===== src/rtl/multicycle_alu_pkg.sv =====
// Shared opcodes, FSM state type and the single-cycle operation mux for multicycle_alu.
// Operands are handled at up to MAXW bits; callers zero-extend inputs and truncate the result.
package alu_pkg;

  localparam logic [3:0] OP_AND  = 4'b0000;
  localparam logic [3:0] OP_OR   = 4'b0001;
  localparam logic [3:0] OP_ADD  = 4'b0010;
  localparam logic [3:0] OP_XOR  = 4'b0011;
  localparam logic [3:0] OP_SLL  = 4'b0100;
  localparam logic [3:0] OP_SRL  = 4'b0101;
  localparam logic [3:0] OP_SUB  = 4'b0110;
  localparam logic [3:0] OP_SLT  = 4'b0111;
  localparam logic [3:0] OP_MUL  = 4'b1000;
  localparam logic [3:0] OP_DIV  = 4'b1001;
  localparam logic [3:0] OP_SRA  = 4'b1010;
  localparam logic [3:0] OP_NOR  = 4'b1100;
  localparam logic [3:0] OP_LUI  = 4'b1101;
  localparam logic [3:0] OP_MOVE = 4'b1111;

  localparam int unsigned MAXW = 64;

  typedef enum logic {S_IDLE, S_RUN} state_t;

  function automatic logic [MAXW-1:0] alu_single(input logic [3:0]      op,
                                                 input logic [MAXW-1:0] a,
                                                 input logic [MAXW-1:0] b,
                                                 input logic [MAXW-1:0] shamt,
                                                 input int unsigned     w);
    logic signed [MAXW-1:0] sa;
    logic signed [MAXW-1:0] sb;
    logic [MAXW-1:0]        r;
    int unsigned            lui_sh;
    // Sign-extend the w-bit operands so SRA and SLT work for any width.
    sa     = $signed(a << (MAXW - w)) >>> (MAXW - w);
    sb     = $signed(b << (MAXW - w)) >>> (MAXW - w);
    lui_sh = (w >= 32) ? 16 : w / 2;
    r      = '0;
    case (op)
      OP_AND:  r = a & b;
      OP_OR:   r = a | b;
      OP_ADD:  r = a + b;
      OP_XOR:  r = a ^ b;
      OP_SLL:  r = a << shamt;
      OP_SRL:  r = a >> shamt;
      OP_SUB:  r = a - b;
      OP_SLT:  r = {{(MAXW-1){1'b0}}, (sa < sb)};
      OP_SRA:  r = sa >>> shamt;
      OP_NOR:  r = ~(a | b);
      OP_LUI:  r = b << lui_sh;
      OP_MOVE: r = a;
      default: r = '0;
    endcase
    return r;
  endfunction

endpackage


===== src/rtl/multicycle_alu_if.sv =====
// Request/response bundle between the EX-stage control and multicycle_alu.
// result_hi exists only when MULTICYCLE_ALU_HI_EN is defined.
interface multicycle_alu_if #(parameter int unsigned WIDTH = 32);
  logic             start;
  logic [3:0]       option;
  logic [WIDTH-1:0] oprd1;
  logic [WIDTH-1:0] oprd2;
  logic [WIDTH-1:0] result;
  logic             zero;
  logic             busy;
  logic             done;
  logic             div_by_zero;
`ifdef MULTICYCLE_ALU_HI_EN
  logic [WIDTH-1:0] result_hi;
`endif

  modport master (
    output start, option, oprd1, oprd2,
    input  result, zero, busy, done, div_by_zero
`ifdef MULTICYCLE_ALU_HI_EN
    , input result_hi
`endif
  );

  modport slave (
    input  start, option, oprd1, oprd2,
    output result, zero, busy, done, div_by_zero
`ifdef MULTICYCLE_ALU_HI_EN
    , output result_hi
`endif
  );
endinterface


===== src/rtl/multicycle_alu_muldiv_iter.sv =====
// Iterative engine: shift-add multiply and restoring unsigned divide sharing one
// 2*WIDTH shift register, counter and adder. done/lo/hi reflect the final step.
module muldiv_iter
  import alu_pkg::*;
#(
  parameter int unsigned WIDTH = 32
) (
  input  logic             clk,
  input  logic             rst,
  input  logic             start,
  input  logic             is_div,
  input  logic [WIDTH-1:0] a,
  input  logic [WIDTH-1:0] b,
  output logic             busy,
  output logic             done,
  output logic [WIDTH-1:0] lo,
  output logic [WIDTH-1:0] hi
);
  localparam int unsigned CW = $clog2(WIDTH);

  state_t             state, state_nxt;
  logic [CW-1:0]      cnt;
  logic [2*WIDTH-1:0] acc, acc_step;
  logic [WIDTH-1:0]   m_q;
  logic               div_q;
  logic               last;
  logic [WIDTH+1:0]   x, y, sum;

  assign last = (state == S_RUN) && (cnt == CW'(WIDTH - 1));

  always_ff @(posedge clk or posedge rst) begin
    if (rst) state <= S_IDLE;
    else     state <= state_nxt;
  end

  always_comb begin
    state_nxt = state;
    case (state)
      S_IDLE:  if (start) state_nxt = S_RUN;
      S_RUN:   if (last)  state_nxt = S_IDLE;
      default: state_nxt = S_IDLE;
    endcase
  end

  always_comb begin
    busy = (state == S_RUN);
    done = last;
    lo   = acc_step[WIDTH-1:0];
    hi   = acc_step[2*WIDTH-1:WIDTH];
  end

  // MUL adds the multiplicand into the upper half; DIV subtracts the divisor
  // from the shifted partial remainder, carrying one guard bit for the borrow.
  always_comb begin
    x        = div_q ? {1'b0, acc[2*WIDTH-1:WIDTH-1]} : {2'b00, acc[2*WIDTH-1:WIDTH]};
    y        = div_q ? ~{2'b00, m_q} : (acc[0] ? {2'b00, m_q} : '0);
    sum      = x + y + (WIDTH+2)'(div_q);
    acc_step = acc;
    if (div_q) begin
      if (sum[WIDTH+1]) acc_step = {acc[2*WIDTH-2:0], 1'b0};
      else              acc_step = {sum[WIDTH-1:0], acc[WIDTH-2:0], 1'b1};
    end else begin
      acc_step = {sum[WIDTH:0], acc[WIDTH-1:1]};
    end
  end

  always_ff @(posedge clk or posedge rst) begin
    if (rst) begin
      cnt   <= '0;
      acc   <= '0;
      m_q   <= '0;
      div_q <= 1'b0;
    end else if (start && state == S_IDLE) begin
      cnt   <= '0;
      acc   <= {{WIDTH{1'b0}}, (is_div ? a : b)};
      m_q   <= is_div ? b : a;
      div_q <= is_div;
    end else if (state == S_RUN) begin
      acc <= acc_step;
      cnt <= cnt + 1'b1;
    end
  end

endmodule


===== src/rtl/multicycle_alu.sv =====
// Registered EX-stage ALU: single-cycle ops finish in one cycle, MUL/DIV run WIDTH
// iterations. Define MULTICYCLE_ALU_HI_EN to expose result_hi (upper product / remainder).
module multicycle_alu
  import alu_pkg::*;
#(
  parameter int unsigned WIDTH = 32
) (
  input logic               clk,
  input logic               rst,
  multicycle_alu_if.slave   bus
);
  localparam int unsigned SHW = $clog2(WIDTH);

  logic             accept, is_md, is_div;
  logic             eng_busy, eng_done;
  logic             dz_pend;
  logic [WIDTH-1:0] eng_lo, single_res;
`ifdef MULTICYCLE_ALU_HI_EN
  logic [WIDTH-1:0] eng_hi;
`else
  logic [WIDTH-1:0] unused_hi;
`endif

  always_comb begin
    is_div     = (bus.option == OP_DIV);
    is_md      = (bus.option == OP_MUL) || is_div;
    accept     = bus.start && !eng_busy;
    single_res = WIDTH'(alu_single(bus.option, MAXW'(bus.oprd1), MAXW'(bus.oprd2),
                                   MAXW'(bus.oprd2[SHW-1:0]), WIDTH));
  end

  muldiv_iter #(.WIDTH(WIDTH)) u_muldiv (
    .clk    (clk),
    .rst    (rst),
    .start  (accept && is_md),
    .is_div (is_div),
    .a      (bus.oprd1),
    .b      (bus.oprd2),
    .busy   (eng_busy),
    .done   (eng_done),
    .lo     (eng_lo),
`ifdef MULTICYCLE_ALU_HI_EN
    .hi     (eng_hi)
`else
    .hi     (unused_hi)
`endif
  );

  assign bus.busy = eng_busy;
  assign bus.zero = (bus.result == '0);

  // Engine completion and a single-cycle accept are exclusive: accept needs busy=0.
  always_ff @(posedge clk or posedge rst) begin
    if (rst) begin
      bus.result      <= '0;
      bus.done        <= 1'b0;
      bus.div_by_zero <= 1'b0;
      dz_pend         <= 1'b0;
`ifdef MULTICYCLE_ALU_HI_EN
      bus.result_hi   <= '0;
`endif
    end else begin
      bus.done        <= 1'b0;
      bus.div_by_zero <= 1'b0;
      if (eng_done) begin
        bus.result      <= eng_lo;
        bus.done        <= 1'b1;
        bus.div_by_zero <= dz_pend;
`ifdef MULTICYCLE_ALU_HI_EN
        bus.result_hi   <= eng_hi;
`endif
      end else if (accept && !is_md) begin
        bus.result    <= single_res;
        bus.done      <= 1'b1;
`ifdef MULTICYCLE_ALU_HI_EN
        bus.result_hi <= '0;
`endif
      end
      if (accept) dz_pend <= is_div && (bus.oprd2 == '0);
    end
  end

endmodule


===== src/flat_wrapper.sv =====
// flat-port wrapper written by rule: the top's interface ports become plain ports
module multicycle_alu_flat import alu_pkg::*;
#(
  parameter int unsigned WIDTH = 32
)
  (clk, rst, bus_start, bus_option, bus_oprd1, bus_oprd2, bus_result, bus_zero, bus_busy, bus_done, bus_div_by_zero);
  multicycle_alu_if #(.WIDTH(WIDTH)) bus_i ();
  input logic clk;
  input logic rst;
  input wire logic [$bits(bus_i.start)-1:0] bus_start;
  input wire logic [$bits(bus_i.option)-1:0] bus_option;
  input wire logic [$bits(bus_i.oprd1)-1:0] bus_oprd1;
  input wire logic [$bits(bus_i.oprd2)-1:0] bus_oprd2;
  output wire logic [$bits(bus_i.result)-1:0] bus_result;
  output wire logic [$bits(bus_i.zero)-1:0] bus_zero;
  output wire logic [$bits(bus_i.busy)-1:0] bus_busy;
  output wire logic [$bits(bus_i.done)-1:0] bus_done;
  output wire logic [$bits(bus_i.div_by_zero)-1:0] bus_div_by_zero;
  assign bus_i.start = bus_start;
  assign bus_i.option = bus_option;
  assign bus_i.oprd1 = bus_oprd1;
  assign bus_i.oprd2 = bus_oprd2;
  assign bus_result = bus_i.result;
  assign bus_zero = bus_i.zero;
  assign bus_busy = bus_i.busy;
  assign bus_done = bus_i.done;
  assign bus_div_by_zero = bus_i.div_by_zero;
  multicycle_alu #(.WIDTH(WIDTH)) u_core (.clk(clk), .rst(rst), .bus(bus_i));
endmodule

===== config.mk =====
export PLATFORM = ihp-sg13g2
export DESIGN_NAME = multicycle_alu_flat
export DESIGN_NICKNAME = d
export VERILOG_FILES = /design/src/rtl/multicycle_alu_pkg.sv /design/src/rtl/multicycle_alu_if.sv /design/src/rtl/multicycle_alu_muldiv_iter.sv /design/src/rtl/multicycle_alu.sv /design/src/flat_wrapper.sv
export SDC_FILE = /design/constraint.sdc
export NUM_CORES = 1
export LEC_CHECK = 0
export BUFFER_PORTS_ARGS = -buffer_cell sg13g2_buf_2
export CORE_AREA = 17 17 260 263
export DETAILED_ROUTE_END_ITERATION = 16
export DIE_AREA = 0 0 277 280
export PLACE_DENSITY = 0.83
export SYNTH_ARGS = -nofsm -noshare
export SYNTH_HDL_FRONTEND = slang
export SYNTH_HIERARCHICAL = 1
export SYNTH_SLANG_ARGS = --single-unit

===== constraint.sdc =====
create_clock -name clk -period 3 [get_ports clk]
set_clock_uncertainty 0.15 [all_clocks]
set_input_delay 0.6 -clock clk [delete_from_list [all_inputs] [get_ports clk]]
set_output_delay 0.6 -clock clk [all_outputs]
set_load 0.02 [all_outputs]

# Yosys cells after proc, flatten, opt, wreduce, memory -nomap -nowiden

Cells that the tools add are included.

Add/subtract/negate cells: 5
Order comparisons: 1
Eq/ne operators: 14
Shift-type cells: 3
Multiplexer cells: 20
Bitwise operators: 6
Reductions and logical operators: 14

Operators by type and width:

| operator             | count |
|---|---|
| $pmux W32 S12        | 1 |
| $mux W64             | 4 |
| $mux W32             | 5 |
| $logic_not A32 Y1    | 2 |
| $add A33 B34 Y34     | 1 |
| $add A34 B1 Y34      | 1 |
| $mux W34             | 1 |
| $not A32 Y34         | 1 |
| $mux W33             | 1 |
| $add A32 B32 Y32     | 1 |
| $and A32 B32 Y32     | 1 |
| $lt A32 B32 Y1       | 1 |
| $not A32 Y32         | 1 |
| $or A32 B32 Y32      | 1 |
| $shl A32 B5 Y32      | 1 |
| $shr A32 B5 Y32      | 1 |
| $sshr A32 B5 Y32     | 1 |
| $sub A32 B32 Y32     | 1 |
| $xor A32 B32 Y32     | 1 |
| $eq A4 B4 Y1 const B | 6 |
| $eq A4 B3 Y1 const B | 4 |
| $mux W5              | 2 |
| $eq A4 B2 Y1 const B | 2 |
| $logic_and A1 B1 Y1  | 6 |
| other kinds (10)     | 16 |

Bits in registers: 138
Input port bits: 71
Output and inout bits: 36
Logic and storage cells: 72

# Logic depth before layout (Yosys ltp)

Gate-level depths: netlist of the first run.

Depth in word-level cells: 8
Gate-level depth with buffers: 23
Mapped depth without buffers: 13

# Modules after synthesis

The synthesis of the first run kept the hierarchy.

Modules (own cells, without submodules):

| module         | times used | cells each | area each (µm²) | seq. area each (µm²) |
|---|---|---|---|---|
| muldiv_iter    | 1          | 1541       | 19445.8         | 5045.8 |
| multicycle_alu | 1          | 1742       | 18515.8         | 1714.6 |

# Worst setup path after synthesis of the first run

OpenSTA, ideal clock, no wires.

Path kind: input-to-reg
Start point: input bus_oprd1[9]
End point: register, netlist name u_core/bus.result[30]
Setup time: 0.125 ns
Data arrival time: 2.358 ns
Data required time: 2.725 ns
Path slack: 0.367 ns
Stages on the path: 14
Path buffers: 2
Cell sequence: buf_2 > or2_1 > buf_1 > a221oi_1 > a221oi_1 > a21o_1 > o21ai_1 > nand3_1 > a21oi_1 > a221oi_1 > nor3_1 > mux2_1 > a221oi_1 > a21oi_1

Cells in the longest elaborated chain, start to end: 4
Elaborated cells between the ends (all ways): 8

Ends and longest elaborated chain:

| what                                           | RTL line                 | source |
|---|---|---|
| from (decl)                                    | flat_wrapper.sv:12       | `input wire logic [$bits(bus_i.oprd1)-1:0] bus_oprd1;` |
| $sub A32 B32 Y32, or another cell as far along | multicycle_alu_pkg.sv:45 | `OP_SUB: r = a - b;` |
| $pmux W32 S12 *                                | multicycle_alu_pkg.sv:38 | `case (op)` |
| $mux W32 *                                     | multicycle_alu.sv:72     | `end else if (accept && !is_md) begin` |
| $mux W32 *                                     | multicycle_alu.sv:65     | `if (eng_done) begin` |

Mark *: on every way between the ends. The rest lies on a longest branch, timed or not. The select of a mux whose other input is x is not followed.
A chain may end at the register's enable or synchronous reset.

# Worst setup path after layout of the first run

Start point: register u_core.u_muldiv.div_q
End point: register u_core.u_muldiv.acc[56]

Cells in the longest elaborated chain, start to end: 7
Elaborated cells between the ends (all ways): 8

Ends and longest elaborated chain:

| what                                 | RTL line                                                           | source |
|---|---|---|
| from (decl)                          | multicycle_alu_muldiv_iter.sv:25                                   | `logic div_q;` |
| from (signal assigned)               | multicycle_alu_muldiv_iter.sv:77                                   | `div_q <= is_div;` |
| $mux W33 or $mux W34 (tied branches) | multicycle_alu_muldiv_iter.sv:55, multicycle_alu_muldiv_iter.sv:56 |  |
| $add A33 B34 Y34                     | multicycle_alu_muldiv_iter.sv:57                                   | `sum = x + y + (WIDTH+2)'(div_q);` |
| $add A34 B1 Y34                      | multicycle_alu_muldiv_iter.sv:57                                   |  |
| $mux W64                             | multicycle_alu_muldiv_iter.sv:60                                   | `if (sum[WIDTH+1]) acc_step = {acc[2*WIDTH-2:0], 1'b0};` |
| $mux W64 *                           | multicycle_alu_muldiv_iter.sv:59                                   | `if (div_q) begin` |
| $mux W64 *                           | multicycle_alu_muldiv_iter.sv:78                                   | `end else if (state == S_RUN) begin` |
| $mux W64 *                           | multicycle_alu_muldiv_iter.sv:73                                   | `end else if (start && state == S_IDLE) begin` |
| to (signal assigned)                 | multicycle_alu_muldiv_iter.sv:75                                   | `acc <= {{WIDTH{1'b0}}, (is_div ? a : b)};` |
| to (signal assigned)                 | multicycle_alu_muldiv_iter.sv:79                                   | `acc <= acc_step;` |
| to (decl)                            | multicycle_alu_muldiv_iter.sv:23                                   | `logic [2*WIDTH-1:0] acc, acc_step;` |

Marked as above.

==> key figures, run 1 <==
Die
  – Die Height: 280 µm
  – Die W: 277 µm
  – Die Area: 77600 µm²
  – FP Rows: 64
  – # IOs: 107
  – Core area: 58600 µm²
  – N_taps: 0
  – Initial Util: 64.4%

Drt
  – 1st-pass router iterations: 6
  – Number of nets with antenna violations after routing: 0
  – Routed wl Metal3: 47500 µm
  – Vias: 26.9k
  – Via/cell ratio: 7.64
  – Post-Route WL: 115000 µm
  – DRC violations left: 0
  – Top sig layer: Metal5
  – Metal2 Wirelength: 46000 µm
  – Avg WL per Cell: 32.7 µm
  – Routed wl Metal4: 20300 µm
  – Drt initial violations: 3281

Final layout
  – Number of fillers in the final layout: 3012
  – Antenna diodes: 0
  – Share of cells above drive strength 1: 6.65%
  – Non-Filler Instances: 3517
  – Commonest non-fill, non-tap cell in the layout: buf_1
  – Final #Nets: 3580
  – Most frequent cells in the layout: buf_1, o21ai_1, nand2_1
  – Layout area overhead: 7.00%

Timing
  – Final period util: 96.6%
  – Worst-Margin Slew: 0.529 ns
  – Tmin final: 2.90 ns
  – Final Hold Vio Count: 0
  – Fin Hold WS: 0.155 ns
  – Slew Viols, Final: 0
  – Pins over their fanout limit: 1
  – Sum Neg Setup Slack: 0 ns
  – Fmax: 345 MHz
  – Slew HR: 78.9%
  – Final worst slack: 0.102 ns
  – Final setup fails: 0

Critical path
  – Crit path launch: u_core/u_muldiv/div_q
  – Worst path max stage delay: 0.26 ns
  – CP cell instances: buf_2, buf_1, nor2b_1, nor3_1, a221oi_1, nand4_1, nor4_2, a221oi_1, buf_2, nor2_2, buf_8, buf_2, nand3b_1, mux2_1, nand2_1
  – Worst Setup Start Kind: register
  – Crit path top cell by count: buf_2
  – Worst EP arrival: 2.99 ns
  – Crit. End Element: register
  – CP Class: reg -> reg
  – Critical-path maximum fanout: 8
  – Reg2Reg Setup Slack: 0.10 ns
  – Critical Path Sink: u_core/u_muldiv/acc[56]
  – Worst r2r dst: u_core/u_muldiv/acc[56]
  – Slowest-stage cell, CP: nand4_1
  – Reg2reg path depth: 15
  – WP data required: 3.09 ns
  – Worst reg2reg startpoint: u_core/u_muldiv/div_q

Clocking
  – Root buf cell: buf_8
  – Longest Clk Path Bufs: 3
  – H-tree Lvls: 5
  – Worst-Skew Late Latency: 0.38 ns
  – Clock Sinks: 138
  – Clock transition at the registers of the reported paths: 0.03 ns
  – Num CTS Buffers: 49
  – CTS tree: done
  – # hold bufs at CTS: 0

Global routing
  – First-pass GRT wire length: 172000 µm
  – Initial antenna violation count: 0
  – Largest net degree at the start of global routing: 17
  – Total global routing track utilization: 18.9%
  – Number of global-route vias before repair: 24.3k
  – GR Overflow Total: 0

Yosys
  – Mapped cell area: 37800 µm²
  – Post-Syn Area per Cell: 11.6 µm²
  – Mapped Nets: 3335
  – Mapped Cells: 3264
  – Ys Warns: 5

Status
  – Outcome: finished, violations left
  – Violations in the final reports: fanout limit

Min path
  – Min-delay worst type: reg -> reg

Placement
  – Final GP Congestion: 0.699
  – Pre-CTS setup slack: -0.0346 ns
  – Final HPWL DP: 93700 µm
  – IO Port Bufs: 106
  – Inst Count DP: 3448

Power and ir drop
  – Pleak: 1.37 µW
  – Tot Pwr: 15600 µW
  – PD cells: 385 nW/µm²
  – Worst vdd ir: 14100 µV

Flow run
  – Max-Cap Viols: 0
-- layout make-up --
cell class | count | area [µm²] | share of cell area (%)
clock buffers | 49 | 1500 | 3.72
clock inverters | 10 | 54.4 | 0.135
inverters | 112 | 617 | 1.53
multi-input cells | 2633 | 26900 | 66.7
flip-flops and latches | 138 | 6760 | 16.7
repair buffers | 575 | 4550 | 11.2
-- stage by stage --
stage / util [%] / area, µm²
after detailed placement: 66.1 / 38800
final: 68.9 / 40400
after floorplan: - / 37800
after global routing: 68.9 / 40400
after CTS: 68.8 / 40300
after global placement: 66.1 / 38800
-- flip-flops by register name, summed over array words and instances (netlist names) --
name and cells:
u_core/u_muldiv/cnt 5, u_core/u_muldiv/m_q 32, u_core/bus.result 32, u_core/u_muldiv/div_q 1, u_core/u_muldiv/acc 64, u_core/bus.done 1, u_core/bus.div_by_zero 1, u_core/dz_pend 1
u_core/u_muldiv/busy 1
-- where the power goes --
part / internal, µW / switching, µW
Clock: 1590 / 749
Sequential: 3770 / 762
Combinational: 3760 / 4940
-- metal layers --
layer   vias to the layer above  global-route usage, %
Metal5                        -                  0.111
Metal1                    11900                      -
Metal2                    12200                   44.6
Metal4                      151                   5.27
Metal3                     2611                   28.1
-- worst min-delay path by stage --
| stage | start | to | slack (ns) | depth (start not counted) |
|---|---|---|---|---|
| global route | u_core/u_muldiv/cnt[4] | u_core/u_muldiv/cnt[4] | 0.16 | 1 |
| CTS | u_core/u_muldiv/cnt[4] | u_core/u_muldiv/cnt[4] | 0.15 | 1 |
| floorplan | u_core/dz_pend | u_core/bus.div_by_zero | 0.10 | 1 |
| detailed placement | u_core/dz_pend | u_core/bus.div_by_zero | 0.13 | 1 |
| finish | u_core/u_muldiv/cnt[4] | u_core/u_muldiv/cnt[4] | 0.16 | 1 |
| global placement | u_core/dz_pend | u_core/bus.div_by_zero | 0.14 | 1 |
-- worst max-delay path: cells and delay by family, from the launching register on --
kind	cells	cell delay, ns
and+or+nand+nor	7	1.15
buffers and inverters	5	0.69
DFF	1	0.25
muxes	1	0.19
AOI/OAI and AO/OA	2	0.33
-- timing repair --
item	in CTS	in global routing
setup endpoints to repair	0	31
setup buffers	0	10
gates resized for setup	0	6
Note: power is estimated with default switching activity, not from simulation.
==> inputs of run 2 (changes only) <==
--- a/config.mk
+++ b/config.mk
@@ -6,10 +6,9 @@
 export NUM_CORES = 1
 export LEC_CHECK = 0
 export BUFFER_PORTS_ARGS = -buffer_cell sg13g2_buf_2
-export CORE_AREA = 17 17 260 263
+export CORE_AREA = 17 17 335 338
 export DETAILED_ROUTE_END_ITERATION = 16
-export DIE_AREA = 0 0 277 280
-export PLACE_DENSITY = 0.83
+export DIE_AREA = 0 0 352 355
 export SYNTH_ARGS = -nofsm -noshare
 export SYNTH_HDL_FRONTEND = slang
 export SYNTH_HIERARCHICAL = 1
==> key figures, run 2 (synthesis results as in run 1) <==
Status
  – Outcome: finished, violations left
  – Violations in the final reports: fanout limit

Critical path
  – Worst r2r dst: u_core/u_muldiv/acc[34]
  – Reg2Reg Setup Slack: 0.20 ns
  – Worst EP arrival: 2.83 ns
  – Reg2reg path depth: 14
  – Worst reg2reg startpoint: u_core/u_muldiv/acc[0]
  – Worst Setup Start Kind: register
  – Crit. End Element: register
  – Critical-path maximum fanout: 8
  – CP Class: reg -> reg
  – WP data required: 3.03 ns

Power and ir drop
  – PD cells: 394 nW/µm²
  – Worst vdd ir: 6920 µV
  – Pleak: 3.87 µW

Global routing
  – First-pass GRT wire length: 171000 µm
  – GR Overflow Total: 0
  – Initial antenna violation count: 2
  – Largest net degree at the start of global routing: 17
  – Number of global-route vias before repair: 23.4k
  – Total global routing track utilization: 11.7%

Die
  – # IOs: 107
  – FP Rows: 84
  – Core area: 101000 µm²
  – Die W: 352 µm
  – N_taps: 0
  – Initial Util: 37.5%
  – Die Height: 355 µm
  – Die Area: 125000 µm²

Min path
  – Hold Path End: u_core/bus.div_by_zero
  – Hold Crit Depth: 1
  – Min-delay worst type: reg -> reg
  – HP Start: u_core/dz_pend

Drt
  – DRC violations left: 0
  – Post-Route WL: 116000 µm
  – Number of nets with antenna violations after routing: 0
  – 1st-pass router iterations: 5
  – Drt initial violations: 2113
  – Via/cell ratio: 7.02
  – Avg WL per Cell: 32.7 µm
  – Vias: 25.0k

Placement
  – Placed cell areas: 39200 µm²
  – Final HPWL DP: 97600 µm
  – Final GP Congestion: 0.591
  – IO Port Bufs: 106

Clocking
  – Clock transition at the registers of the reported paths: 0.02 ns
  – Clock Sinks: 138
  – CTS tree: done
  – Root buf cell: buf_16
  – Num CTS Buffers: 49
  – # hold bufs at CTS: 0
  – H-tree Lvls: 5
  – Longest Clk Path Bufs: 3
  – Worst-Skew Late Latency: 0.29 ns

Final layout
  – Final Core Density: 41.2%
  – Most frequent cells in the layout: buf_1, o21ai_1, nand2_1
  – Number of fillers in the final layout: 6589
  – Share of cells above drive strength 1: 6.63%
  – Largest registers: u_core/u_muldiv/acc: 64 flops, u_core/bus.result: 32 flops, u_core/u_muldiv/m_q: 32 flops
  – Max reg flops: 64
  – Final instance area: 41500 µm²
  – Layout area overhead: 9.82%
  – Antenna diodes: 0
  – Final #Nets: 3625
  – Commonest non-fill, non-tap cell in the layout: buf_1
  – Most flops, register: u_core/u_muldiv/acc

Timing
  – Fmax: 357 MHz
  – Sum Neg Setup Slack: 0 ns
  – Slew Viols, Final: 0
  – Slew HR: 78.4%
  – Final Hold Vio Count: 0
  – Worst-Margin Slew: 0.543 ns
  – Pins over their fanout limit: 1
  – Final setup fails: 0
  – RSZ-0062 raised after global routing: no
  – Tmin final: 2.80 ns
  – Final period util: 93.5%

Flow run
  – Max-Cap Viols: 0
==> run 2: area by class of cell <==
class,count,area (µm²),share of cell area (%)
Clock buffer,49,2220,5.36
Clock inverter,10,54.4,0.131
Inverter,112,617,1.49
Multi-Input combinational cell,2633,26900,64.9
Sequential cell,138,6760,16.3
Timing Repair Buffer,620,4900,11.8
==> run 2: how the worst max path moves through the flow <==
stage	startpoint	to	slack (ns)	depth (start not counted)
2_1_floorplan	rst	u_core/u_muldiv/acc[0]	0.27	1
3_3_place_gp	bus_oprd2[11]	u_core/bus.result[0]	0.03	13
3_5_place_dp	bus_oprd1[5]	u_core/bus.result[0]	-0.02	14
4_1_cts	u_core/u_muldiv/acc[0]	u_core/u_muldiv/acc[42]	0.15	14
5_1_grt	u_core/u_muldiv/acc[0]	u_core/u_muldiv/acc[34]	0.03	14
6_report	u_core/u_muldiv/acc[0]	u_core/u_muldiv/acc[34]	0.20	14
==> run 2: critical path: stages (launching register included) <==
cell and delay, ns:
dfrbpq_1 0.27, buf_2 0.19, buf_2 0.16, nand2_1 0.08, xnor2_1 0.11, mux2_1 0.17
or4_1 0.30, nor3_1 0.24, a221oi_1 0.17, nor2_2 0.12, buf_2 0.12, buf_1 0.15
mux2_1 0.20, mux2_1 0.13, a21o_1 0.12
==> run 2: where the power goes <==
group | switching (µW) | internal, µW | total [µW]
clock network | 864 | 2370 | 3240
logic | 4780 | 3800 | 8580
registers | 771 | 3770 | 4540
==> run 2: what timing repair did <==
action                     4_1_cts  5_1_grt
setup endpoints to repair        0       18
resized for setup                0        1
setup buffers                    0        3
==> run 2: per-stage QoR <==
stage / power [µW] / instances / worst slack, ns / hold WS, ns
floorplan: 11000 / 3264 / 0.270 / 0.104
global placement: 12800 / 3500 / 0.0257 / 0.113
detailed placement: 12900 / 3500 / -0.0231 / 0.117
CTS: 16200 / 3559 / 0.145 / 0.130
global route: 17300 / 3562 / 0.0261 / 0.139
finish: 16400 / 3562 / 0.196 / 0.129
==> run 2: layer usage <==
layer   global-route usage (%)  vias to the layer above  routed length [µm]
Metal1                       -                    12000                   -
Metal2                    26.8                    11500               50800
Metal3                    19.7                     1391               53600
Metal4                    1.18                       66               11400
Metal5                       0                        -                 474
==> inputs of run 3 (changes only) <==
--- a/config.mk
+++ b/config.mk
@@ -6,9 +6,10 @@
 export NUM_CORES = 1
 export LEC_CHECK = 0
 export BUFFER_PORTS_ARGS = -buffer_cell sg13g2_buf_2
-export CORE_AREA = 17 17 335 338
+export CORE_AREA = 17 17 270 273
 export DETAILED_ROUTE_END_ITERATION = 16
-export DIE_AREA = 0 0 352 355
+export DIE_AREA = 0 0 287 290
+export PLACE_DENSITY = 0.77
 export SYNTH_ARGS = -nofsm -noshare
 export SYNTH_HDL_FRONTEND = slang
 export SYNTH_HIERARCHICAL = 1
==> key figures, run 3 (synthesis results as in run 1) <==
Drt
  – DRC violations left: 0
  – Routed wl Metal4: 17700 µm
  – Avg WL per Cell: 32.5 µm
  – Top sig layer: Metal5
  – Post-Route WL: 115000 µm
  – Via/cell ratio: 7.54
  – Drt initial violations: 2932
  – Vias: 26.7k
  – Metal2 Wirelength: 47500 µm
  – 1st-pass router iterations: 5
  – Number of nets with antenna violations after routing: 0
  – Routed wl Metal3: 48900 µm

Timing
  – Final period util: 93.7%
  – Final Hold Vio Count: 0
  – Fmax: 356 MHz
  – Final setup fails: 0
  – Pins over their fanout limit: 1
  – Fin Hold WS: 0.132 ns
  – Slew Viols, Final: 0
  – Tmin final: 2.81 ns
  – Worst-Margin Slew: 0.505 ns
  – RSZ-0062 raised after global routing: no
  – Slew HR: 79.9%

Status
  – Outcome: finished, violations left
  – Violations in the final reports: fanout limit

Power and ir drop
  – Worst vdd ir: 14900 µV
  – PD cells: 381 nW/µm²
  – Pleak: 1.66 µW

Clocking
  – Longest Clk Path Bufs: 3
  – # hold bufs at CTS: 0
  – Root buf cell: buf_8
  – H-tree Lvls: 5
  – Clock transition at the registers of the reported paths: 0.03 ns
  – CTS tree: done
  – Worst-Skew Late Latency: 0.38 ns
  – Clock Sinks: 138
  – Num CTS Buffers: 49

Final layout
  – Antenna diodes: 0
  – Reg area: 6760 µm²
  – Final #Nets: 3605
  – Layout area overhead: 7.40%
  – Commonest non-fill, non-tap cell in the layout: buf_1
  – Max reg flops: 64
  – Largest registers: u_core/u_muldiv/acc: 64 flops, u_core/bus.result: 32 flops, u_core/u_muldiv/m_q: 32 flops
  – Final instance area: 40600 µm²
  – Number of fillers in the final layout: 3508
  – Most flops, register: u_core/u_muldiv/acc
  – Most frequent cells in the layout: buf_1, o21ai_1, nand2_1
  – Footprint of the multi-input gates: 26900 µm²
  – Share of cells above drive strength 1: 6.15%

Critical path
  – Crit. End Element: register
  – Critical-path maximum fanout: 8
  – Worst Setup Start Kind: register
  – CP Class: reg -> reg
  – WP data required: 3.10 ns
  – Worst EP arrival: 2.91 ns

Die
  – FP Rows: 67
  – N_taps: 0
  – Die Area: 83200 µm²
  – Die Height: 290 µm
  – Initial Util: 59.1%
  – Die W: 287 µm
  – # IOs: 107
  – Core area: 63900 µm²

Global routing
  – GR Overflow Total: 0
  – Number of global-route vias before repair: 24.3k
  – Initial antenna violation count: 0
  – Total global routing track utilization: 17.6%
  – Largest net degree at the start of global routing: 17
  – First-pass GRT wire length: 173000 µm

Placement
  – Placed cell areas: 39000 µm²
  – IO Port Bufs: 106
  – Final GP Congestion: 0.669
  – Final HPWL DP: 95300 µm

Flow run
  – Max-Cap Viols: 0

Min path
  – Min-delay worst type: reg -> reg
## run 3: cell types whose count changed in the layout (fill, tap and decap cells not counted)
cell | before | now
buf_4 | 2 | 4
buf_8 | 7 | 38
buf_16 | 49 | 16
buf_2 | 151 | 133
buf_1 | 460 | 458
## run 3: final timing paths
kind | from | endpoint | slack [ns] | cells after the start
min | u_core/dz_pend | u_core/bus.div_by_zero | 0.13 | 1
min in group asynchronous | rst | u_core/bus.result[17] | 0.42 | 2
max reg2reg | u_core/u_muldiv/div_q | u_core/u_muldiv/acc[54] | 0.19 | 15
min reg2reg | u_core/dz_pend | u_core/bus.div_by_zero | 0.13 | 1
max in group asynchronous | rst | u_core/u_muldiv/cnt[1] | 1.50 | 5
max | u_core/u_muldiv/div_q | u_core/u_muldiv/acc[54] | 0.19 | 15
## run 3: area by class of cell
cell class                      instances  area share (%)
Timing Repair Buffer                  600            11.6
Inverter                              112            1.52
Sequential cell                       138            16.7
Multi-Input combinational cell       2633            66.4
Clock buffer                           49            3.71
Clock inverter                         10           0.134
## run 3: through the flow
step	setup slack, ns	setup TNS [ns]	power (µW)	util, %	instances
2_1_floorplan	0.270	0	11000	-	3264
3_3_place_gp	-0.0433	-0.106	12500	61.0	3480
3_5_place_dp	-0.108	-0.332	12800	61.0	3480
4_1_cts	0.192	0	15200	63.4	3539
5_1_grt	0.00216	0	16400	63.5	3542
6_report	0.189	0	15500	63.5	3542
## run 3: power breakdown
part,switching [µW],internal (µW),total [µW]
Combinational,4850,3730,8590
Clock,735,1590,2330
Sequential,784,3760,4550
Total,6370,9090,15500
## run 3: worst max-delay path: stages (launching register included)
cell and delay [ns]:
dfrbpq_1 0.21, buf_1 0.15, buf_1 0.18, buf_1 0.21
nor2b_1 0.17, a21o_1 0.09, a221oi_1 0.13, nand4_1 0.12
nor2_1 0.06, a221oi_1 0.14, buf_1 0.22, a21oi_1 0.13
nor4_2 0.25, xor2_1 0.23, a21o_1 0.16, nand3_1 0.06
## run 3: routing by layer
| layer | vias to the layer above | GRT usage [%] |
|---|---|---|
| Metal5 | - | 0.0749 |
| Metal4 | 137 | 4.00 |
| Metal3 | 2315 | 27.4 |
| Metal2 | 12300 | 40.3 |
| Metal1 | 12000 | - |
## run 3: timing repair
item                       CTS  global route
setup endpoints to repair    0            11
gates resized for setup      0             2
setup buffers                0             3
